This design was run with modified .lib files in place of the original ASAP7 PDK's. Gate delays, capacitances and power were changed (see the excerpt below), so these are not the results of the original ASAP7. The PDK's .lef, .gds and wire RC files are unchanged.

### src/rtl/spike_shift_pipe.sv
// Two-stage valid/ready pipeline that shifts per-channel temporal spike vectors
// by a one-hot signed amount, with drop / wrap / saturate edge handling.
module spike_shift_pipe #(
  parameter int NUM_CH        = 4,
  parameter int LEN           = 8,
  parameter int MAX_SHIFT_MAG = 2,
  parameter int CNT_W         = 16
) (
  input  logic                                   clock,
  input  logic                                   reset,
  input  logic                                   in_valid,
  output logic                                   in_ready,
  input  logic [NUM_CH*LEN-1:0]                  in_spikes,
  input  logic [NUM_CH*(2*MAX_SHIFT_MAG+1)-1:0]  in_shift,
  input  logic [1:0]                             mode,
  output logic                                   out_valid,
  input  logic                                   out_ready,
  output logic [NUM_CH*LEN-1:0]                  out_spikes,
  output logic [NUM_CH-1:0]                      out_err,
  output logic [CNT_W-1:0]                       err_cnt
);

  localparam int SW = 2*MAX_SHIFT_MAG + 1;
  localparam int MW = $clog2(MAX_SHIFT_MAG + 1);
  localparam int EW = $clog2(NUM_CH + 1);

  typedef enum logic [1:0] {
    MODE_DROP = 2'b00,
    MODE_WRAP = 2'b01,
    MODE_SAT  = 2'b10,
    MODE_RSVD = 2'b11
  } mode_t;

  // Stage 1 holds the shift as magnitude + direction so stage 2 only needs plain shifters.
  logic                         s1_valid;
  logic [NUM_CH*LEN-1:0]        s1_spikes;
  logic [NUM_CH-1:0][MW-1:0]    s1_mag;
  logic [NUM_CH-1:0]            s1_neg;
  logic [NUM_CH-1:0]            s1_err;
  mode_t                        s1_mode;

  logic                         s2_free;
  logic                         s1_load;
  logic                         s2_load;

  logic [NUM_CH-1:0][MW-1:0]    dec_mag;
  logic [NUM_CH-1:0]            dec_neg;
  logic [NUM_CH-1:0]            dec_err;
  logic [EW-1:0]                dec_nerr;
  logic [CNT_W:0]               cnt_sum;

  logic [NUM_CH*LEN-1:0]        shifted;

  assign s2_free  = !out_valid || out_ready;
  assign in_ready = !s1_valid || s2_free;
  assign s1_load  = in_valid && in_ready;
  assign s2_load  = s1_valid && s2_free;

  always_comb begin
    logic [SW-1:0] f;
    int unsigned   ones;
    dec_mag  = '0;
    dec_neg  = '0;
    dec_err  = '0;
    dec_nerr = '0;
    f        = '0;
    ones     = 0;
    for (int unsigned c = 0; c < NUM_CH; c++) begin
      f    = in_shift[c*SW +: SW];
      ones = 0;
      for (int unsigned i = 0; i < SW; i++) begin
        if (f[i]) begin
          ones++;
          if (i < MAX_SHIFT_MAG) begin
            dec_neg[c] = 1'b1;
            dec_mag[c] = MW'(MAX_SHIFT_MAG - i);
          end else begin
            dec_neg[c] = 1'b0;
            dec_mag[c] = MW'(i - MAX_SHIFT_MAG);
          end
        end
      end
      if (ones != 1) begin
        dec_neg[c] = 1'b0;
        dec_mag[c] = '0;
      end
      dec_err[c] = (ones > 1);
      dec_nerr   = dec_nerr + EW'(dec_err[c]);
    end
  end

  assign cnt_sum = {1'b0, err_cnt} + (CNT_W+1)'(dec_nerr);

  function automatic logic [LEN-1:0] shift_ch(
    input logic [LEN-1:0] v,
    input logic [MW-1:0]  mag,
    input logic           neg,
    input mode_t          md
  );
    logic [LEN-1:0] r;
    logic [LEN-1:0] lost;
    int unsigned    amt;
    int unsigned    ramt;
    amt  = 32'(mag);
    ramt = LEN - amt;
    r    = neg ? (v >> amt) : (v << amt);
    // Bits shifted out land at the far end of a reversed shift by LEN-amt.
    lost = neg ? (v << ramt) : (v >> ramt);
    case (md)
      MODE_WRAP: r = neg ? ((v >> amt) | (v << ramt)) : ((v << amt) | (v >> ramt));
      MODE_SAT: begin
        if (amt != 0 && lost != '0) begin
          if (neg) r[0] = 1'b1;
          else     r[LEN-1] = 1'b1;
        end
      end
      default: ;
    endcase
    return r;
  endfunction

  always_comb begin
    shifted = '0;
    for (int unsigned c = 0; c < NUM_CH; c++) begin
      shifted[c*LEN +: LEN] = shift_ch(s1_spikes[c*LEN +: LEN], s1_mag[c], s1_neg[c], s1_mode);
    end
  end

  always_ff @(posedge clock) begin
    if (reset) begin
      s1_valid   <= 1'b0;
      out_valid  <= 1'b0;
      out_spikes <= '0;
      out_err    <= '0;
      err_cnt    <= '0;
    end else begin
      if (s1_load) begin
        s1_valid <= 1'b1;
        err_cnt  <= cnt_sum[CNT_W] ? '1 : cnt_sum[CNT_W-1:0];
      end else if (s2_load) begin
        s1_valid <= 1'b0;
      end
      if (s2_load) begin
        out_valid  <= 1'b1;
        out_spikes <= shifted;
        out_err    <= s1_err;
      end else if (out_ready) begin
        out_valid <= 1'b0;
      end
    end
  end

  always_ff @(posedge clock) begin
    if (s1_load) begin
      s1_spikes <= in_spikes;
      s1_mag    <= dec_mag;
      s1_neg    <= dec_neg;
      s1_err    <= dec_err;
      s1_mode   <= mode_t'(mode);
    end
  end

endmodule

### config.mk
export PLATFORM = asap7
export DESIGN_NAME = spike_shift_pipe
export DESIGN_NICKNAME = d
export VERILOG_FILES = /design/src/rtl/spike_shift_pipe.sv
export SDC_FILE = /design/constraint.sdc
export NUM_CORES = 1
export LEC_CHECK = 0
export BC_NLDM_LIB_FILES = /design/modified/asap7sc7p5t_AO_RVT_FF_nldm_211120.lib /design/modified/asap7sc7p5t_INVBUF_RVT_FF_nldm_220122.lib /design/modified/asap7sc7p5t_OA_RVT_FF_nldm_211120.lib /design/modified/asap7sc7p5t_SIMPLE_RVT_FF_nldm_211120.lib /design/modified/asap7sc7p5t_SEQ_RVT_FF_nldm_220123.lib
export BUFFER_PORTS_ARGS = -buffer_cell BUFx4_ASAP7_75t_R
export CAP_MARGIN = 15
export CORE_ASPECT_RATIO = 0.5
export CORE_MARGIN = 1
export CORE_UTILIZATION = 53
export CORNER = BC
export CTS_CLUSTER_DIAMETER = 10
export CTS_CLUSTER_SIZE = 14
export DETAILED_ROUTE_END_ITERATION = 16
export PLACE_DENSITY = 0.8
export SLEW_MARGIN = 20
export SYNTH_ARGS = -nofsm -noshare
export SYNTH_HDL_FRONTEND = slang
export SYNTH_SLANG_ARGS = --single-unit
### constraint.sdc
# times in ps, capacitances in fF
create_clock -name clock -period 180 [get_ports clock]
set_clock_uncertainty 5 [all_clocks]
set_input_delay 18 -clock clock [delete_from_list [all_inputs] [get_ports clock]]
set_output_delay 18 -clock clock [all_outputs]
set_load 2 [all_outputs]
### asap7_excerpts/config.mk
# From asap7/config.mk (excerpt)
# The design's config.mk overrides what is set with ?=.
export DONT_USE_CELLS          = *x1p*_ASAP7* *xp*_ASAP7*
export DONT_USE_CELLS          += SDF* ICG*
export IO_PLACER_H             ?= M4
export IO_PLACER_V             ?= M5
export PLACE_DENSITY ?= 0.60
export MIN_ROUTING_LAYER       ?= M2
export MIN_CLK_ROUTING_LAYER   ?= M4
export MAX_ROUTING_LAYER       ?= M7
### asap7_excerpts/tech.lef
# From asap7/lef/asap7_tech_1x_201209.lef (excerpt)
LAYER M1
  TYPE ROUTING ;
  DIRECTION VERTICAL ;
  PITCH 0.036 ;
  WIDTH 0.018 ;
END M1
LAYER M2
  TYPE ROUTING ;
  DIRECTION HORIZONTAL ;
  WIDTH 0.018 ;
  PITCH 0.045 0.036 ;
END M2
LAYER M3
  TYPE ROUTING ;
  DIRECTION VERTICAL ;
  PITCH 0.036 ;
  WIDTH 0.018 ;
END M3
LAYER M4
  TYPE ROUTING ;
  DIRECTION HORIZONTAL ;
  PITCH 0.048 ;
  WIDTH 0.024 ;
END M4
LAYER M5
  TYPE ROUTING ;
  DIRECTION VERTICAL ;
  PITCH 0.048 ;
  WIDTH 0.024 ;
END M5
LAYER M6
  TYPE ROUTING ;
  DIRECTION HORIZONTAL ;
  PITCH 0.064 ;
  WIDTH 0.032 ;
END M6
LAYER M7
  TYPE ROUTING ;
  DIRECTION VERTICAL ;
  PITCH 0.064 ;
  WIDTH 0.032 ;
  TYPE ROUTING ;
  DIRECTION VERTICAL ;
END M7
# From asap7/lef/asap7sc7p5t_28_R_1x_220121a.lef (excerpt)
SITE asap7sc7p5t
  CLASS CORE ;
  SIZE 0.054 BY 0.270 ;
END asap7sc7p5t
### asap7_excerpts/setRC.tcl
# From asap7/setRC.tcl (excerpt)
# Resistance in kohm and capacitance in fF, per um of wire. Final timing uses extracted values instead.
set_layer_rc -layer M2 -resistance 4.62311E-02 -capacitance 1.84542E-01
set_layer_rc -layer M3 -resistance 3.63251E-02 -capacitance 1.53955E-01
set_layer_rc -layer M4 -resistance 2.03083E-02 -capacitance 1.89434E-01
set_layer_rc -layer M5 -resistance 1.93005E-02 -capacitance 1.71593E-01
set_layer_rc -layer M6 -resistance 1.18619E-02 -capacitance 1.76146E-01
set_layer_rc -layer M7 -resistance 1.25311E-02 -capacitance 1.47030E-01
set_wire_rc -signal -resistance 3.23151E-02 -capacitance 1.73323E-01
set_wire_rc -clock -resistance 5.13971E-02 -capacitance 1.44549E-01
### asap7_excerpts/modified/cells.lib
/* modified .lib: these are not the original PDK's values */
/* Excerpt of the modified library that the flow read. Cells: for some kinds of gate, the type with
   the most total area after synthesis of run 1. Some cells of the worst setup path after layout of
   run 1 are included. Some of that path's arcs have their delay table, with only the index points
   near the path's slews and loads. Where several tables fit an arc's edges, the slowest sets its
   delay; tables that set no delay on this path are left out. The other tables are samples, cut to
   their first index points. Units and nominal conditions, the same in each file, are given once.
   Other cells, attributes and tables are omitted. */
/* /design/modified/asap7sc7p5t_AO_RVT_FF_nldm_211120.lib (modified) */
library (asap7sc7p5t_AO_RVT_FF_nldm_211120) {
  delay_model : table_lookup;
  capacitive_load_unit (1,ff);
  leakage_power_unit : "1pW";
  time_unit : "1ps";
  voltage_unit : "1V";
  input_threshold_pct_fall : 50;
  input_threshold_pct_rise : 50;
  nom_voltage : 0.77;
  output_threshold_pct_fall : 50;
  output_threshold_pct_rise : 50;
  slew_lower_threshold_pct_fall : 10;
  slew_lower_threshold_pct_rise : 10;
  slew_upper_threshold_pct_fall : 90;
  slew_upper_threshold_pct_rise : 90;
  lu_table_template (delay_template_7x7_x1) {
    variable_1 : input_net_transition;
    variable_2 : total_output_net_capacitance;
  }
  power_lut_template (power_template_7x7_x1) {
    variable_1 : input_transition_time;
    variable_2 : total_output_net_capacitance;
  }
  cell (AO21x1_ASAP7_75t_R) {
    area : 0.08748;
    leakage_power () {
      value : 195.196;
    }
    pin (Y) {
      direction : output;
      function : "(A1 * A2) + (B)";
      timing () {
        related_pin : "A1";
        timing_sense : positive_unate;
        timing_type : combinational;
        cell_rise (delay_template_7x7_x1) {
          index_1 ("5, 10, 20");
          index_2 ("0.72, 1.44");
          values ( \
            "9.8444, 11.6605", \
            "10.5454, 12.3644", \
            "11.7059, 13.5582" \
          );
        }
      }
      internal_power () {
        related_pin : "B";
        when : "(!A1 * !A2)";
        rise_power (power_template_7x7_x1) {
          index_1 ("5, 10, 20");
          index_2 ("0.72, 1.44, 2.88");
          values ( \
            "0.170651, 0.17868, 0.185642", \
            "0.162457, 0.169063, 0.17627", \
            "0.15766, 0.163648, 0.171258" \
          );
        }
      }
    }
    pin (A1) {
      direction : input;
      capacitance : 0.682009;
    }
    pin (A2) {
      direction : input;
      capacitance : 0.69759;
    }
    pin (B) {
      direction : input;
      capacitance : 0.697909;
    }
  }
}
/* /design/modified/asap7sc7p5t_INVBUF_RVT_FF_nldm_220122.lib (modified) */
library (asap7sc7p5t_INVBUF_RVT_FF_nldm_211120) {
  lu_table_template (delay_template_7x7_x1) {
    variable_1 : input_net_transition;
    variable_2 : total_output_net_capacitance;
  }
  cell (BUFx2_ASAP7_75t_R) {
    area : 0.0729;
    leakage_power () {
      value : 208.749;
    }
    pin (Y) {
      direction : output;
      function : "A";
    }
    pin (A) {
      direction : input;
      capacitance : 0.54819;
    }
  }
  cell (BUFx4_ASAP7_75t_R) {
    area : 0.10206;
    pin (Y) {
      direction : output;
      function : "A";
      timing () {
        related_pin : "A";
        timing_sense : positive_unate;
        timing_type : combinational;
        cell_fall (delay_template_7x7_x1) {
          index_1 ("5, 10");
          index_2 ("2.88, 5.76");
          values ( \
            "11.9368, 13.5528", \
            "12.8853, 14.531" \
          );
        }
      }
    }
    pin (A) {
      direction : input;
      capacitance : 0.552868;
    }
  }
  cell (INVx1_ASAP7_75t_R) {
    area : 0.04374;
    leakage_power () {
      value : 64.5801;
    }
    pin (Y) {
      direction : output;
      function : "!A";
      timing () {
        related_pin : "A";
        timing_sense : negative_unate;
        timing_type : combinational;
        cell_fall (delay_template_7x7_x1) {
          index_1 ("10, 20");
          index_2 ("0.72, 1.44");
          values ( \
            "3.42805, 4.60329", \
            "4.31601, 5.89292" \
          );
        }
      }
    }
    pin (A) {
      direction : input;
      capacitance : 0.670042;
    }
  }
}
/* /design/modified/asap7sc7p5t_OA_RVT_FF_nldm_211120.lib (modified) */
library (asap7sc7p5t_OA_RVT_FF_nldm_211120) {
  lu_table_template (delay_template_7x7_x1) {
    variable_1 : input_net_transition;
    variable_2 : total_output_net_capacitance;
  }
  power_lut_template (power_template_7x7_x1) {
    variable_1 : input_transition_time;
    variable_2 : total_output_net_capacitance;
  }
  cell (OA211x2_ASAP7_75t_R) {
    area : 0.11664;
    leakage_power () {
      value : 252.701;
    }
    pin (Y) {
      direction : output;
      function : "(A1 * B * C) + (A2 * B * C)";
      internal_power () {
        related_pin : "C";
        when : "(!A1 * A2 * B)";
        rise_power (power_template_7x7_x1) {
          index_1 ("5, 10, 20");
          index_2 ("1.44, 2.88");
          values ( \
            "0.239452, 0.245712", \
            "0.237232, 0.24328", \
            "0.234476, 0.239585" \
          );
        }
      }
    }
    pin (A1) {
      direction : input;
      capacitance : 0.611518;
    }
    pin (A2) {
      direction : input;
      capacitance : 0.644573;
    }
    pin (B) {
      direction : input;
      capacitance : 0.493829;
    }
    pin (C) {
      direction : input;
      capacitance : 0.505405;
    }
  }
  cell (OA21x2_ASAP7_75t_R) {
    area : 0.10206;
    pin (Y) {
      direction : output;
      function : "(A1 * B) + (A2 * B)";
      timing () {
        related_pin : "B";
        timing_sense : positive_unate;
        timing_type : combinational;
        when : "(A1 * A2)";
        cell_fall (delay_template_7x7_x1) {
          index_1 ("5, 10");
          index_2 ("1.44, 2.88");
          values ( \
            "8.10401, 9.45854", \
            "9.18788, 10.5256" \
          );
        }
      }
    }
    pin (A1) {
      direction : input;
      capacitance : 0.698743;
    }
    pin (A2) {
      direction : input;
      capacitance : 0.732794;
    }
    pin (B) {
      direction : input;
      capacitance : 0.719043;
    }
  }
}
/* /design/modified/asap7sc7p5t_SIMPLE_RVT_FF_nldm_211120.lib (modified) */
library (asap7sc7p5t_SIMPLE_RVT_FF_nldm_250407) {
  lu_table_template (delay_template_7x7) {
    variable_1 : input_net_transition;
    variable_2 : total_output_net_capacitance;
  }
  cell (AND3x1_ASAP7_75t_R) {
    area : 0.08748;
    cell_leakage_power : 120.582;
    leakage_power () {
      value : 120.582;
    }
    pin (Y) {
      direction : output;
      function : "(A * B * C)";
    }
    pin (A) {
      direction : input;
      capacitance : 0.620656;
    }
    pin (B) {
      direction : input;
      capacitance : 0.581825;
    }
    pin (C) {
      direction : input;
      capacitance : 0.613146;
    }
  }
  cell (AND3x2_ASAP7_75t_R) {
    area : 0.10206;
    pin (Y) {
      direction : output;
      function : "(A * B * C)";
      timing () {
        related_pin : "C";
        timing_sense : positive_unate;
        timing_type : combinational;
        cell_fall (delay_template_7x7) {
          index_1 ("5, 10");
          index_2 ("1.44, 2.88");
          values ( \
            "11.4264, 13.2881", \
            "12.9183, 14.7806" \
          );
        }
      }
    }
    pin (A) {
      direction : input;
      capacitance : 0.62142;
    }
    pin (B) {
      direction : input;
      capacitance : 0.581718;
    }
    pin (C) {
      direction : input;
      capacitance : 0.613242;
    }
  }
  cell (FAx1_ASAP7_75t_R) {
    area : 0.20412;
    pin (CON) {
      direction : output;
      function : "(!A * !B) + (!A * !CI) + (!B * !CI)";
      timing () {
        related_pin : "A";
        timing_sense : negative_unate;
        timing_type : combinational;
        when : "(B * !CI)";
        cell_rise (delay_template_7x7) {
          index_1 ("10, 20, 40, 80");
          index_2 ("0.72, 1.44, 2.88");
          values ( \
            "8.62422, 10.7481, 14.9475", \
            "10.0116, 12.1353, 16.3453", \
            "12.1177, 14.5562, 19.024", \
            "15.1593, 18.0762, 23.3258" \
          );
        }
      }
    }
    pin (SN) {
      direction : output;
      function : "(A * B * !CI) + (A * !B * CI) + (!A * B * CI) + (!A * !B * !CI)";
    }
    pin (A) {
      direction : input;
      capacitance : 2.14544;
    }
    pin (B) {
      direction : input;
      capacitance : 2.35408;
    }
    pin (CI) {
      direction : input;
      capacitance : 1.73385;
    }
  }
  cell (MAJx2_ASAP7_75t_R) {
    area : 0.13122;
    cell_leakage_power : 173.422;
    leakage_power () {
      value : 173.422;
    }
    pin (Y) {
      direction : output;
      function : "(A * B) + (A * C) + (B * C)";
    }
    pin (A) {
      direction : input;
      capacitance : 0.693093;
    }
    pin (B) {
      direction : input;
      capacitance : 1.31323;
    }
    pin (C) {
      direction : input;
      capacitance : 1.13091;
    }
  }
  cell (NAND2x1_ASAP7_75t_R) {
    area : 0.08748;
    cell_leakage_power : 162.841;
    leakage_power () {
      value : 162.841;
    }
    pin (Y) {
      direction : output;
      function : "(!A) + (!B)";
      timing () {
        related_pin : "A";
        timing_sense : negative_unate;
        timing_type : combinational;
        cell_rise (delay_template_7x7) {
          index_1 ("5, 10");
          index_2 ("0.72, 1.44");
          values ( \
            "4.65296, 5.85432", \
            "5.63639, 6.84492" \
          );
        }
      }
    }
    pin (A) {
      direction : input;
      capacitance : 0.938713;
    }
    pin (B) {
      direction : input;
      capacitance : 0.940078;
    }
  }
  cell (NOR2x1_ASAP7_75t_R) {
    area : 0.08748;
    cell_leakage_power : 66.057;
    leakage_power () {
      value : 66.057;
    }
    pin (Y) {
      direction : output;
      function : "(!A * !B)";
      timing () {
        related_pin : "A";
        timing_sense : negative_unate;
        timing_type : combinational;
        cell_rise (delay_template_7x7) {
          index_1 ("5, 10");
          index_2 ("0.72, 1.44");
          values ( \
            "6.38392, 8.16131", \
            "7.53061, 9.36473" \
          );
        }
      }
    }
    pin (A) {
      direction : input;
      capacitance : 0.969602;
    }
    pin (B) {
      direction : input;
      capacitance : 0.982729;
    }
  }
  cell (OR3x1_ASAP7_75t_R) {
    area : 0.08748;
    cell_leakage_power : 190.025;
    leakage_power () {
      value : 190.025;
    }
    pin (Y) {
      direction : output;
      function : "(A) + (B) + (C)";
    }
    pin (A) {
      direction : input;
      capacitance : 0.594862;
    }
    pin (B) {
      direction : input;
      capacitance : 0.558;
    }
    pin (C) {
      direction : input;
      capacitance : 0.588104;
    }
  }
  cell (OR4x1_ASAP7_75t_R) {
    area : 0.10206;
    pin (Y) {
      direction : output;
      function : "(A) + (B) + (C) + (D)";
      timing () {
        related_pin : "D";
        timing_sense : positive_unate;
        timing_type : combinational;
        cell_fall (delay_template_7x7) {
          index_1 ("5, 10, 20");
          index_2 ("0.72, 1.44, 2.88");
          values ( \
            "17.0699, 18.9979, 22.1516", \
            "17.6025, 19.5292, 22.6795", \
            "18.6117, 20.5436, 23.6938" \
          );
        }
      }
    }
    pin (A) {
      direction : input;
      capacitance : 0.597806;
    }
    pin (B) {
      direction : input;
      capacitance : 0.558417;
    }
    pin (C) {
      direction : input;
      capacitance : 0.557224;
    }
    pin (D) {
      direction : input;
      capacitance : 0.573703;
    }
  }
  cell (OR5x1_ASAP7_75t_R) {
    area : 0.11664;
    pin (Y) {
      direction : output;
      function : "(A) + (B) + (C) + (D) + (E)";
      timing () {
        related_pin : "A";
        timing_sense : positive_unate;
        timing_type : combinational;
        cell_fall (delay_template_7x7) {
          index_1 ("5, 10");
          index_2 ("1.44, 2.88");
          values ( \
            "18.7599, 22.2151", \
            "19.4313, 22.8823" \
          );
        }
      }
    }
    pin (A) {
      direction : input;
      capacitance : 0.516279;
    }
    pin (B) {
      direction : input;
      capacitance : 0.475455;
    }
    pin (C) {
      direction : input;
      capacitance : 0.473631;
    }
    pin (D) {
      direction : input;
      capacitance : 0.474001;
    }
    pin (E) {
      direction : input;
      capacitance : 0.511101;
    }
  }
  cell (XNOR2x2_ASAP7_75t_R) {
    area : 0.16038;
    cell_leakage_power : 260.877;
    leakage_power () {
      value : 260.877;
    }
    pin (Y) {
      direction : output;
      function : "(A * B) + (!A * !B)";
      timing () {
        related_pin : "A";
        timing_sense : non_unate;
        timing_type : combinational;
        cell_rise (delay_template_7x7) {
          index_1 ("5, 10");
          index_2 ("1.44, 2.88");
          values ( \
            "17.0029, 18.8622", \
            "17.9504, 19.8141" \
          );
        }
      }
    }
    pin (A) {
      direction : input;
      capacitance : 1.19046;
    }
    pin (B) {
      direction : input;
      capacitance : 1.11577;
    }
  }
}
/* /design/modified/asap7sc7p5t_SEQ_RVT_FF_nldm_220123.lib (modified) */
library (asap7sc7p5t_SEQ_RVT_FF_nldm_220123) {
  lu_table_template (delay_template_7x7) {
    variable_1 : input_net_transition;
    variable_2 : total_output_net_capacitance;
  }
  power_lut_template (passive_power_template_7x1) {
    variable_1 : input_transition_time;
  }
  cell (DFFHQNx1_ASAP7_75t_R) {
    area : 0.2916;
    leakage_power () {
      value : 277.284;
    }
    pin (QN) {
      direction : output;
      function : "IQN";
      timing () {
        related_pin : "CLK";
        timing_sense : non_unate;
        timing_type : rising_edge;
        cell_rise (delay_template_7x7) {
          index_1 ("5, 10, 20");
          index_2 ("0.72, 1.44, 2.88");
          values ( \
            "19.9154, 21.8809, 25.0944", \
            "20.8434, 22.7854, 26.0026", \
            "22.3561, 24.3227, 27.5357" \
          );
        }
      }
    }
    pin (CLK) {
      direction : input;
      capacitance : 0.600311;
      internal_power () {
        when : "(!D * !QN)";
        fall_power (passive_power_template_7x1) {
          index_1 ("5, 10, 20");
          values ( \
            "0.970818, 0.962981, 0.956007" \
          );
        }
      }
    }
    pin (D) {
      direction : input;
      capacitance : 0.714552;
    }
    ff (IQN,IQNN) {
      clocked_on : "CLK";
      next_state : "!D";
    }
  }
}
# results with the modified .lib
; ---- Yosys cells after proc, flatten, opt, wreduce, memory -nomap -nowiden
; Index checks and enable logic that the tools add are counted.
[classes]
add_sub_neg = 24
n_lt_le_gt_ge = 4
eq_ne = 6
shifts = 16
muxes = 93
bitwise = 8
reduce_logical = 28
[op_table]
columns = cell, n
row1 = 32-bit by 1-bit adder with 32-bit output (second input constant), 16
row2 = 32-bit 2-to-1 mux, 16
row3 = 32-bit by 1-bit greater-than comparator with 1-bit output (second input constant), 4
row4 = 32-bit by 1-bit != test with 1-bit output (second input constant), 4
row5 = 8-bit by 32-bit << shifter with 8-bit output, 4
row6 = 8-bit by 32-bit >> shifter with 8-bit output, 4
row7 = 8-bit 2-to-1 mux, 12
row8 = 8-bit OR, 8
row9 = 2-bit 2-to-1 mux, 20
row10 = 1-bit 2-to-1 mux, 32
row11 = 8-bit nonzero test, 4
row12 = 8-bit by 2-bit << shifter with 8-bit output, 4
row13 = 8-bit by 2-bit >> shifter with 8-bit output, 4
row14 = 6-bit 2-to-1 mux, 4
row15 = 4-bit by 2-bit subtractor with 5-bit output (first input constant), 4
row16 = 16-bit by 3-bit adder with 17-bit output, 1
row17 = 16-bit 2-to-1 mux, 1
row18 = 1-bit case mux with 2 select lines, 8
row19 = 4-bit OR reduction, 4
row20 = 2-bit nonzero test, 6
row21 = 2-bit OR reduction, 4
row22 = 1-bit logical AND, 6
row23 = 2-bit by 1-bit adder with 3-bit output, 1
row24 = 3-bit by 1-bit adder with 3-bit output, 1
row25 = other kinds (5), 7
[totals]
register_bits = 104
input_bits = 58
out_inout_bits = 54
word_cells = 199

; ---- Depth between registers and ports, before layout
; Gate-level depths: netlist of run 1.
[logic_depth]
ltp_word = 15
ltp_mapped = 13
ltp_nobuf = 11

; ---- Worst setup path before layout of run 1
; Ideal clock, no wire load.
[synth_path]
kind = input to register
startpoint = in in_shift[4]
endpoint = reg err_cnt[0]
setup_time_ps = 8.9
t_arrival_ps = 186.9
required_ps = 166.1
setup_slack_ps = -20.8
cell_stages = 13
n_path_buf = 2
path_cell_list = OR3x1 OA21x2 OA22x2 FAx1 FAx1 INVx1 MAJx2 OR5x1 BUFx6f OR2x2 BUFx6f OA211x2 NOR2x2
[synth_between]
elab_chain_cells = 7
[synth_rtl]
columns = item, line
row1 = "start, declared", 14  ; input logic [NUM_CH*(2*MAX_SHIFT_MAG+1)-1:0] in_shift,
row2 = 32-bit 2-to-1 mux, 72  ; if (f[i]) begin
row3 = 32-bit by 1-bit greater-than comparator with 1-bit output, 87  ; dec_err[c] = (ones > 1);
row4 = named net dec_err[0], 48  ; logic [NUM_CH-1:0] dec_err;
row5 = 1-bit by 1-bit adder with 2-bit output, 88  ; dec_nerr = dec_nerr + EW'(dec_err[c]);
row6 = 2-bit by 1-bit adder with 3-bit output, 88
row7 = 3-bit by 1-bit adder with 3-bit output, 88
row8 = 16-bit by 3-bit adder with 17-bit output, 92  ; assign cnt_sum = {1'b0, err_cnt} + (CNT_W+1)'(dec_nerr);
row9 = 16-bit 2-to-1 mux, 139  ; err_cnt <= cnt_sum[CNT_W] ? '1 : cnt_sum[CNT_W-1:0];
row10 = "end signal, assigned", 139
row11 = "end, declared", 20  ; output logic [CNT_W-1:0] err_cnt
; The timed path passes the listed nets, and every way through them passes these cells.
; A chain may end at the register's enable or synchronous reset.

; ---- Worst setup path in the final report of run 1
[layout_path]
startpoint = in in_shift[3]
endpoint = reg err_cnt[14]
[layout_between]
elab_chain_cells = 9
[layout_rtl]
columns = item, line
row1 = 32-bit 2-to-1 mux (*), 72
row2 = 32-bit by 1-bit adder with 32-bit output, 73  ; ones++;
row3 = 32-bit 2-to-1 mux (*), 72
row4 = 32-bit by 1-bit greater-than comparator with 1-bit output (*), 87
row5 = named net dec_err[0], 48
row6 = 1-bit by 1-bit adder with 2-bit output (*), 88
row7 = 2-bit by 1-bit adder with 3-bit output (*), 88
row8 = 3-bit by 1-bit adder with 3-bit output (*), 88
row9 = 16-bit by 3-bit adder with 17-bit output (*), 92
row10 = 16-bit 2-to-1 mux (*), 139
; Mark *: on every way through the listed nets, which the timed path passes. The rest lies on a longest branch.

; ---- The excerpt's cells in the synthesized netlist of run 1
[synth_cells_by_type]
columns = lib_cell, n, area_um2
row1 = DFFHQNx1, 104, 30.326
row2 = AO21x1, 88, 7.698
row3 = OA211x2, 55, 6.415
row4 = OA21x2, 62, 6.328
row5 = NAND2x1, 62, 5.424
row6 = AND3x1, 58, 5.074
row7 = INVx1, 113, 4.943
row8 = BUFx2, 66, 4.811
row9 = NOR2x1, 32, 2.799
row10 = OR3x1, 29, 2.537
row11 = XNOR2x2, 14, 2.245
row12 = OR4x1, 16, 1.633
row13 = OR5x1, 9, 1.050
row14 = MAJx2, 5, 0.656
row15 = FAx1, 3, 0.612
row16 = AND3x2, 1, 0.102
row17 = other types (19), 148, 17.598
row18 = total, 865, 100.252

; ---- Slew, load and delay along the final worst setup path of run 1
; Loads are pin plus wire capacitance. Wire resistance can move a delay away from a plain table lookup.
[layout_path_start]
kind = input to register
input_arrival_ps = 18.0
[layout_path_arcs]
columns = lib_cell, pins, edges, wire_delay_in_ps, input_transition_ps, load_fF, cell_delay_ps, out_arrival_ps
row1 = BUFx4, A to Y, fall to fall, 0.0, 0.1, 2.70, 10.9, 28.9
row2 = OR3x1, B to Y, fall to fall, 0.1, 5.7, 1.49, 14.7, 43.8
row3 = OA21x2, B to Y, fall to fall, 0.1, 8.4, 0.78, 8.2, 52.1
row4 = OA22x2, B2 to Y, fall to fall, 0.1, 4.1, 4.78, 14.7, 66.8
row5 = FAx1, A to SN, fall to fall, 1.9, 13.6, 2.23, 26.6, 95.4
row6 = FAx1, A to CON, fall to rise, 0.2, 26.9, 1.47, 13.0, 108.6
row7 = INVx1, A to Y, rise to fall, 0.1, 19.2, 0.71, 4.2, 112.9
row8 = MAJx2, A to Y, fall to fall, 0.0, 4.8, 1.31, 10.3, 123.2
row9 = OR5x1, A to Y, fall to fall, 0.1, 4.7, 2.18, 20.3, 143.7
row10 = OR3x2, B to Y, fall to fall, 0.4, 13.3, 4.49, 20.7, 164.7
row11 = OR4x1, D to Y, fall to fall, 0.4, 12.9, 0.71, 17.9, 183.0
row12 = AND3x2, C to Y, fall to fall, 0.1, 6.6, 0.79, 11.1, 194.1
[layout_path_end]
t_arrival_ps = 194.2
required_ps = 204.3
setup_slack_ps = 10.2

# results with the modified .lib
==> impl_metrics.tcl, run 1 <==
set metrics [dict create \
    die_area_um2 252 \
    finalHoldViolCount 0 \
    regToRegSetupSlack_ps 16 \
    final-seq-area_um2 30.3 \
    grt_setup_unrepaired "no" \
    layout_commonest_cell "BUFx4" \
    worstPathArrival_ps 194 \
    hold_slack_ps 1.28 \
    die_y_um 11.7 \
    dp_hpwl_um 1710 \
    die_x_um 21.5 \
    clockRootBuffer "BUFx4" \
    io_pins 112 \
    cp-start-kind "input port" \
    drive_gt1_share_pct 37.2 \
    yosys_warnings 1 \
    dr_total_vias 8293 \
    cts_tree "built" \
    nNetsFinal 1035 \
    grt_pass1_wl_um 3610 \
    cp-startpoint "in_shift[3]" \
    max_freq_mhz 5890 \
    worstSkewPairLatency_ps 33 \
    top_usage_layer "M2" \
    syn_to_final_growth_pct 14.9 \
    drc 0 \
    first_pass_iters 4 \
    num_antenna_cells 0 \
    floorplan.initialDensity_pct 54.7 \
    cts_resized 0 \
    syn_nets 926 \
    portBuffers 111 \
    gp_congestion 0.647 \
    tightest_slew_ps 74.0 \
    endpoint "err_cnt[14]" \
    wire_per_inst_um 2.15 \
    clockBufferDepth 2 \
    critPathKind "in2reg" \
    cts_hold_buf 11 \
    ir_drop_v 0.00715 \
    synth.distinct_cells 35 \
    fin_util_pct 62.9 \
    reg2regPathDepth 9 \
    drt-initial-drc-count 228 \
    drtAntennaViolNets 0 \
    cts.sinks 104 \
    use_m3_pct 20.7 \
    max_cap_violations 0 \
    final_cell_mix "122 x BUFx4, 113 x INVx1, 104 x DFFHQNx1" \
    setup_violations 0 \
    pre_cts_ws_ps -23.3 \
    grtUsagem2_pct 27.6 \
    relSlewSlack_pct 76.9 \
    wirelength_um 2260 \
    p_leak_nw 158 \
    grt_max_degree 49 \
    postCtsSetupBuffers 0 \
    period_needed_ps 170 \
    rows 35 \
    fin_crit_sh_pct 94.4 \
    grt_pass1_vias 7436 \
    grt.total_usage_pct 10.9 \
    powerDensity_nw_per_um2 24500 \
    report.final.slew_viol_count 0 \
    syn_area_um2 100 \
    cp_data_required_time_ps 204 \
    r2r-end "err_cnt[14]" \
    crit_fanout 5 \
    cts-buffers-inserted 9 \
    h-tree-depth 3 \
    use_m4_pct 2.22 \
    multi_input_area_um2 59.7 \
    grt_overflow 0 \
    syn-instance-count 865 \
    core_um2 183 \
    fillerInstances 1002 \
    r2r_start "err_cnt[0]" \
    syn_area_per_cell_um2 0.116 \
    yosysSeqAreaShare_pct 30.3 \
    crit_path_end_kind "flip-flop" \
    clk_pin_slew_worst_paths_ps 20 \
    fin_ws_ps 10.2 \
    ys_ff_latch 104 \
    finalPower_mw 2.82 \
    status "complete, no violations" \
    viasPerCell 7.91 \
    hold_path.class "in2reg" \
]
## state kept, by name, indices dropped and copies added, names as in the netlist
register / cells
out_spikes: 32
s1_spikes: 32
err_cnt: 16
s1_mag: 8
out_err: 4
s1_err: 4
s1_neg: 4
s1_mode: 2
out_valid: 1
s1_valid: 1
## metrics by stage
stage	cell area (um2)	cells	setup TNS, ps
finish	115	1049	0
global route	115	1049	0
CTS	115	1048	0
detailed placement	113	1021	-260
global placement	113	1021	-226
floorplan	100	865	-96.6
## logic make-up after synthesis
group	count (synthesis)	share of synthesized area [%]
simple gates	256	23.1
flops	104	30.3
xor+xnor	15	2.40
compound gates	300	32.9
buf+inv	182	10.2
fa+ha+maj	8	1.27
## how the worst min path moves through the flow
stage / startpoint / to / slack, ps / cells past startpoint
after floorplan: in_spikes[5] / s1_spikes[5] / 17 / 1
after global placement: err_cnt[15] / err_cnt[15] / 19 / 1
after detailed placement: err_cnt[15] / err_cnt[15] / 19 / 1
after CTS: in_spikes[5] / s1_spikes[5] / 0.01 / 3
after global routing: in_spikes[10] / s1_spikes[10] / 0.6 / 3
final: in_spikes[2] / s1_spikes[2] / 1 / 3
## report_power, final
part	internal, mW	leakage (nW)	switching, mW	total [mW]
clock network	0.240	3.37	0.336	0.577
registers	1.27	30.5	0.0767	1.35
logic	0.519	125	0.379	0.898
total	2.03	158	0.792	2.82
## layout make-up
class | instances | share of cell area, %
Timing Repair Buffer | 167 | 14.2
Sequential cell | 104 | 26.3
Clock inverter | 4 | 0.329
Clock buffer | 12 | 1.25
Multi-Input combinational cell | 579 | 51.8
Inverter | 113 | 4.29
Tap cell | 70 | 1.77
## metal layers
layer  share of wire, %  wire (um)  up-vias
M7                    0          0        -
M6                    0          0        0
M5                  3.0         67        2
M4                   11        258       81
M3                   45       1020      570
M2                   41        915     4402
M1                    -          -     3238
## Yosys cell counts (all sizes together)
cell type / count / share of area, %
AND2: 33 / 2.9
AND3: 59 / 5.2
AND4: 9 / 0.92
AO21: 88 / 7.7
AO22: 3 / 0.39
AO221: 14 / 2.0
AO32: 15 / 1.7
AOI21: 22 / 2.6
AOI211: 6 / 1.0
AOI22: 3 / 0.44
AOI221: 3 / 0.61
BUF: 69 / 5.2
DFFHQN: 104 / 30
FA: 3 / 0.61
INV: 113 / 4.9
MAJ: 5 / 0.65
NAND2: 62 / 5.4
NOR2: 33 / 2.9
OA21: 62 / 6.3
OA211: 55 / 6.4
OA22: 1 / 0.15
OA222: 1 / 0.17
OA31: 1 / 0.22
OAI21: 23 / 2.7
OAI22: 3 / 0.44
OR2: 5 / 0.44
OR3: 30 / 2.6
OR4: 16 / 1.6
OR5: 9 / 1.0
XNOR2: 14 / 2.2
XOR2: 1 / 0.16
## worst max-delay path, cell delays in order
cell,delay (ps)
BUFx4,11
OR3x1,15
OA21x2,8
OA22x2,15
FAx1,27
FAx1,13
INVx1,4
MAJx2,10
OR5x1,20
OR3x2,21
OR4x1,18
AND3x2,11
No activity file was read; power rests on OpenSTA's default activity.
==> run 2: changes to the inputs <==
--- a/config.mk
+++ b/config.mk
@@ -9,13 +9,14 @@
 export BUFFER_PORTS_ARGS = -buffer_cell BUFx4_ASAP7_75t_R
 export CAP_MARGIN = 15
 export CORE_ASPECT_RATIO = 0.5
-export CORE_MARGIN = 1
+export CORE_MARGIN = 1.5
 export CORE_UTILIZATION = 53
 export CORNER = BC
 export CTS_CLUSTER_DIAMETER = 10
 export CTS_CLUSTER_SIZE = 14
 export DETAILED_ROUTE_END_ITERATION = 16
 export PLACE_DENSITY = 0.8
+export REMOVE_ABC_BUFFERS = 1
 export SLEW_MARGIN = 20
 export SYNTH_ARGS = -nofsm -noshare
 export SYNTH_HDL_FRONTEND = slang
# results with the modified .lib
==> impl_metrics.tcl, run 2 (synthesized netlist as in run 1, its figures left out) <==
set metrics [dict create \
    max_cap_violations 0 \
    drive_gt1_share_pct 37.2 \
    setup_violations 0 \
    wl_m4_um 210 \
    wl_m3_um 1060 \
    io_pins 112 \
    fin_crit_sh_pct 93.9 \
    cts_resized 0 \
    core_um2 183 \
    critical_path.max_stage_delay_ps 26 \
    critical_path.top_delay_family "simple AND/OR/NAND/NOR gates" \
    grt_overflow 0 \
    crit_fanout 5 \
    clockBufferDepth 2 \
    grt_max_degree 49 \
    drtAntennaViolNets 0 \
    pre_cts_ws_ps -23.9 \
    drc 0 \
    syn_to_final_growth_pct 15.6 \
    grt_pass1_wl_um 3550 \
    crit_path_end_kind "flip-flop" \
    die_y_um 12.7 \
    hold_slack_ps -1.22 \
    final_cell_mix "121 x BUFx4, 113 x INVx1, 104 x DFFHQNx1" \
    gp_congestion 0.582 \
    floorplan.initialDensity_pct 54.7 \
    tightest_slew_ps 81.1 \
    drt-initial-drc-count 215 \
    p_leak_nw 160 \
    grt_pass1_vias 7502 \
    worst-path-buf-inv 2 \
    critPathKind "in2reg" \
    nNetsFinal 1036 \
    fillerInstances 1012 \
    h-tree-depth 3 \
    max_freq_mhz 5920 \
    cp-start-kind "input port" \
    ir_drop_v 0.00854 \
    die_area_um2 286 \
    rows 35 \
    report.final.slew_viol_count 0 \
    final_cell_area_um2 116 \
    wire_per_inst_um 2.12 \
    portBuffers 111 \
    worstPathArrival_ps 196 \
    status "finished with violations" \
    first_pass_iters 4 \
    grt.total_usage_pct 9.15 \
    layout_commonest_cell "BUFx4" \
    wirelength_um 2220 \
    fin_ws_ps 11.0 \
    cts-buffers-inserted 9 \
    powerDensity_nw_per_um2 26000 \
    final-seq-area_um2 30.3 \
    cts_tree "built" \
    clk_pin_slew_worst_paths_ps 18 \
    crit_top_cell "FAx1" \
    hold_path.class "in2reg" \
    cts_hold_buf 11 \
    dp_hpwl_um 1700 \
    die_x_um 22.5 \
    relSlewSlack_pct 74.7 \
    finalHoldViolCount 1 \
    grt_setup_unrepaired "no" \
    multi_input_area_um2 59.7 \
    period_needed_ps 169 \
    wl_m2_um 846 \
    clockRootBuffer "BUFx4" \
    violations "hold timing" \
    slowest_stage "OR5x1" \
    top_regs "out_spikes x32, s1_spikes x32, err_cnt x16" \
    place_area_um2 112 \
    viasPerCell 7.88 \
    crit_chain "BUFx4 > OR3x1 > OA21x2 > OA22x2 > FAx1 > FAx1 > INVx1 > MAJx2 > OR5x1 > OR3x2 > OR4x1 > AND3x2" \
    dr_total_vias 8275 \
    cts.sinks 104 \
    worstSkewPairLatency_ps 32 \
    postCtsSetupBuffers 0 \
    num_antenna_cells 0 \
    cp_data_required_time_ps 206 \
]
[run 2: worst reg2reg max path: cells and delay by family (launching register included)]
| kind | cells | stage delay, ps |
|---|---|---|
| fa+ha+maj | 3 | 48 |
| buf+inv | 2 | 14 |
| flops | 1 | 24 |
| simple gates | 4 | 76 |
[run 2: final timing paths]
check	depth (start not counted)	start	slack, ps	end
max	12	in_shift[4]	11	err_cnt[14]
min	2	reset	-1	err_cnt[2]
max reg2reg	9	err_cnt[0]	14	err_cnt[14]
min reg2reg	1	err_cnt[15]	19	err_cnt[15]
[run 2: final cells by class]
type,count,area share [%]
clock inverters,1,0.0629
inverters,113,4.26
multi-input cells,579,51.5
clock buffers,15,2.26
well taps,70,1.76
repair buffers,168,13.9
flip-flops and latches,104,26.2
[run 2: per-layer routing]
layer	GRT usage (%)	share of wire (%)
M3	18.5	48
M5	2.69	4.5
M7	0	0
M4	2.41	9.4
M6	0	0.090
M2	20.8	38
[run 2: power by group]
| part | total, mW | leakage (nW) | internal (mW) | switching [mW] |
|---|---|---|---|---|
| clock | 0.767 | 5.84 | 0.433 | 0.334 |
| sequential | 1.35 | 30.5 | 1.27 | 0.0752 |
| combinational | 0.894 | 124 | 0.517 | 0.376 |
[run 2: stage by stage]
stage          utilization [%]  cells  total power, mW  hold WS (ps)  setup TNS (ps)
6_report                  63.3   1050             3.01         -1.22               0
5_1_grt                   63.3   1050             3.07         0.485               0
4_1_cts                   63.3   1050             3.01         0.602               0
3_5_place_dp              61.4   1023             2.27          19.5            -255
3_3_place_gp              61.4   1023             2.26          18.6            -214
2_1_floorplan                -    796             2.05          10.7            -952
==> run 3: changes to the inputs <==
--- a/config.mk
+++ b/config.mk
@@ -5,12 +5,13 @@
 export SDC_FILE = /design/constraint.sdc
 export NUM_CORES = 1
 export LEC_CHECK = 0
+export ABC_AREA = 1
 export BC_NLDM_LIB_FILES = /design/modified/asap7sc7p5t_AO_RVT_FF_nldm_211120.lib /design/modified/asap7sc7p5t_INVBUF_RVT_FF_nldm_220122.lib /design/modified/asap7sc7p5t_OA_RVT_FF_nldm_211120.lib /design/modified/asap7sc7p5t_SIMPLE_RVT_FF_nldm_211120.lib /design/modified/asap7sc7p5t_SEQ_RVT_FF_nldm_220123.lib
 export BUFFER_PORTS_ARGS = -buffer_cell BUFx4_ASAP7_75t_R
 export CAP_MARGIN = 15
 export CORE_ASPECT_RATIO = 0.5
 export CORE_MARGIN = 1.5
-export CORE_UTILIZATION = 53
+export CORE_UTILIZATION = 54
 export CORNER = BC
 export CTS_CLUSTER_DIAMETER = 10
 export CTS_CLUSTER_SIZE = 14
# results with the modified .lib
==> impl_metrics.tcl, run 3 <==
set metrics [dict create \
    wirelength_um 2450 \
    num_antenna_cells 0 \
    grt_pass1_vias 8906 \
    violations "setup timing" \
    yosys.cell_count.top_type "INVx1" \
    p_int_mw 2.13 \
    finalSetupTns_ps -3.13 \
    synth.distinct_cells 39 \
    period_needed_ps 181 \
    yosysSeqAreaShare_pct 26.3 \
    min_path_cells 3 \
    grtUsagem2_pct 20.9 \
    top_regs "out_spikes x32, s1_spikes x32, err_cnt x16" \
    grt_max_degree 39 \
    place_area_um2 130 \
    crit_chain "BUFx6f > INVx3 > NAND2x2 > NAND2x1 > XOR2x2 > NAND2x1 > NAND2x1 > INVx1 > OR3x1 > FAx1 > BUFx3 > FAx1 > AO21x1 > NAND2x2 > INVx2 > NAND2x2 > NOR2x1 > NAND3x1 > NAND2x1 > NAND2x1 > AOI21x1" \
    cts-buffers-inserted 9 \
    clockBufferDepth 2 \
    die_area_um2 315 \
    grt.total_usage_pct 9.38 \
    crit_path_end_kind "flip-flop" \
    worstSkewPairLatency_ps 33 \
    h-tree-depth 3 \
    powerDensity_nw_per_um2 22000 \
    clk_pin_slew_worst_paths_ps 16 \
    syn_area_per_cell_um2 0.105 \
    grt_setup_unrepaired "yes" \
    fillerInstances 1085 \
    syn-instance-count 1100 \
    critPathKind "in2reg" \
    fin_ws_ps -1.22 \
    synthTopCellsByArea "DFFHQNx1 26%, NAND2x1 18%, AO21x1 9.8%, INVx1 9.5%, OAI21x1 7.0%" \
    max_cap_violations 0 \
    p_leak_nw 191 \
    cts_tree "built" \
    slowest_stage "XOR2x2" \
    clock_power_share_pct 21.1 \
    grt_pass1_wl_um 3990 \
    reg2regPathDepth 12 \
    drive_gt1_share_pct 28.0 \
    yosys_warnings 1 \
    ir_drop_v 0.00793 \
    portBuffers 111 \
    fin_util_pct 67.3 \
    viasPerCell 6.69 \
    drtAntennaViolNets 0 \
    yosysTopAreaCellShare_pct 26.3 \
    layout_commonest_cell "INVx1" \
    synth_top_area_cell "DFFHQNx1" \
    worstPathArrival_ps 201 \
    rows 37 \
    syn_area_um2 115 \
    final_cell_area_um2 139 \
    dp_cells 1302 \
    wire_per_inst_um 1.75 \
    relSlewSlack_pct 76.9 \
    ys_async_sr_fraction_pct 0 \
    dp_hpwl_um 1910 \
    die_y_um 13.3 \
    hold_slack_ps 1.93 \
    clockRootBuffer "BUFx4" \
    r2r-end "err_cnt[9]" \
    status "finished with violations" \
    use_m3_pct 19.6 \
    cts.sinks 104 \
    nNetsFinal 1379 \
    ys_ff_latch 104 \
    setup_violations 4 \
    top_usage_layer "M2" \
    report.final.slew_viol_count 0 \
    crit_top_cell "NAND2x1" \
    crit_fanout 5 \
    io_pins 112 \
    grt_overflow 0 \
    stdcell_count 1397 \
    finalHoldViolCount 0 \
    r2r_start "err_cnt[0]" \
    fin_crit_sh_pct 101 \
    critical_path.max_stage_delay_ps 21 \
    max_freq_mhz 5520 \
    hold_path.class "in2reg" \
    use_m4_pct 2.58 \
    dr_total_vias 9350 \
    drc 0 \
    comb_power_share_pct 34.7 \
    first_pass_iters 4 \
    drt-initial-drc-count 164 \
    p_seq_share_pct 44.2 \
    cp_data_required_time_ps 199 \
    min_from "in_spikes[28]" \
    regToRegSetupSlack_ps 22 \
    syn_to_final_growth_pct 20.5 \
    floorplan.initialDensity_pct 55.9 \
    synth_flop_cell "DFFHQNx1" \
    tightest_slew_ps 73.9 \
    gp_congestion 0.605 \
    core_um2 206 \
    holdPathEnd "s1_spikes[28]" \
    synthTopCellsByCount "251 x INVx1, 232 x NAND2x1, 129 x AO21x1, 104 x DFFHQNx1, 69 x OAI21x1" \
    power.switching_mw 0.920 \
    die_x_um 23.7 \
    final_cell_mix "244 x INVx1, 230 x NAND2x1, 129 x AO21x1" \
    cp-start-kind "input port" \
    swShare_pct 30.2 \
]
run 3: cell types whose count changed in the layout (fill, tap and decap cells not counted), moves of 20 or more:
cell / change
AO21x1: +41
INVx1: +131
AND3x1: -53
NOR2x1: +31
BUFx2: +61
OAI21x1: +46
NAND2x1: +168
OA21x2: -24
OA211x2: -54
AND2x2: -20
OR3x1: -25
run 3: per-layer routing:
metal	up-vias	wire length [um]	share of wire, %
M3	552	1210	50
M7	-	0	0
M4	95	256	10
M6	0	0	0
M2	4851	886	36
M1	3852	-	-
M5	0	89	3.6
run 3: cell families after synthesis:
logic type	Yosys count	share of synthesized area, %
AOI/OAI and AO/OA	295	27.0
xor gates and xnor gates	10	1.41
adders and majority gates	4	0.646
buffers and inverters	306	13.6
DFF	104	26.3
and+or+nand+nor	381	31.1
run 3: worst max path at each step:
stage                 start           to  slack (ps)  cells after the start
2_1_floorplan  in_shift[11]  err_cnt[10]         -24                     21
3_3_place_gp   in_shift[11]   err_cnt[7]         -35                     21
3_5_place_dp   in_shift[11]  err_cnt[13]         -40                     21
4_1_cts        in_shift[11]  err_cnt[10]          -3                     21
5_1_grt        in_shift[11]   err_cnt[7]          -6                     21
6_report       in_shift[10]   err_cnt[6]          -1                     21
run 3: repair_timing:
action,in CTS,in global routing
setup buffers,4,3
pin swaps,20,26
setup endpoints to repair,6,16
resized for setup,12,9
hold buffers,56,16
hold endpoints to repair,44,16
run 3: cell type report:
class / count / area, um2 / area share [%]
Multi-Input combinational cell: 690 / 69.3 / 49.9
Clock inverter: 3 / 0.262 / 0.189
Clock buffer: 13 / 1.85 / 1.33
Inverter: 263 / 11.9 / 8.54
Sequential cell: 104 / 30.3 / 21.9
Tap cell: 74 / 2.16 / 1.55
Timing Repair Buffer: 250 / 23.0 / 16.6
run 3: power groups by stage:
stage	combinational [mW]	sequential, mW	clock [mW]
final	1.06	1.35	0.643
after global placement	0.993	1.38	0
after floorplan	0.743	1.39	0
after detailed placement	1.00	1.38	0
after CTS	1.04	1.35	0.648
after global routing	1.10	1.35	0.675
run 3: critical path: cells and delay by family:
kind / cells / cell delay (ps)
AND/OR/NAND/NOR: 11 / 74
adder cells (fa/ha/maj): 2 / 32
buffers and inverters: 5 / 28
AO/OA/AOI/OAI: 2 / 23
XOR/XNOR: 1 / 21
run 3: through the flow:
step | total power [mW] | setup WS, ps
after floorplan | 2.13 | -23.7
after detailed placement | 2.39 | -39.5
after global routing | 3.13 | -5.86
after CTS | 3.04 | -2.55
final | 3.05 | -1.22
after global placement | 2.38 | -34.9
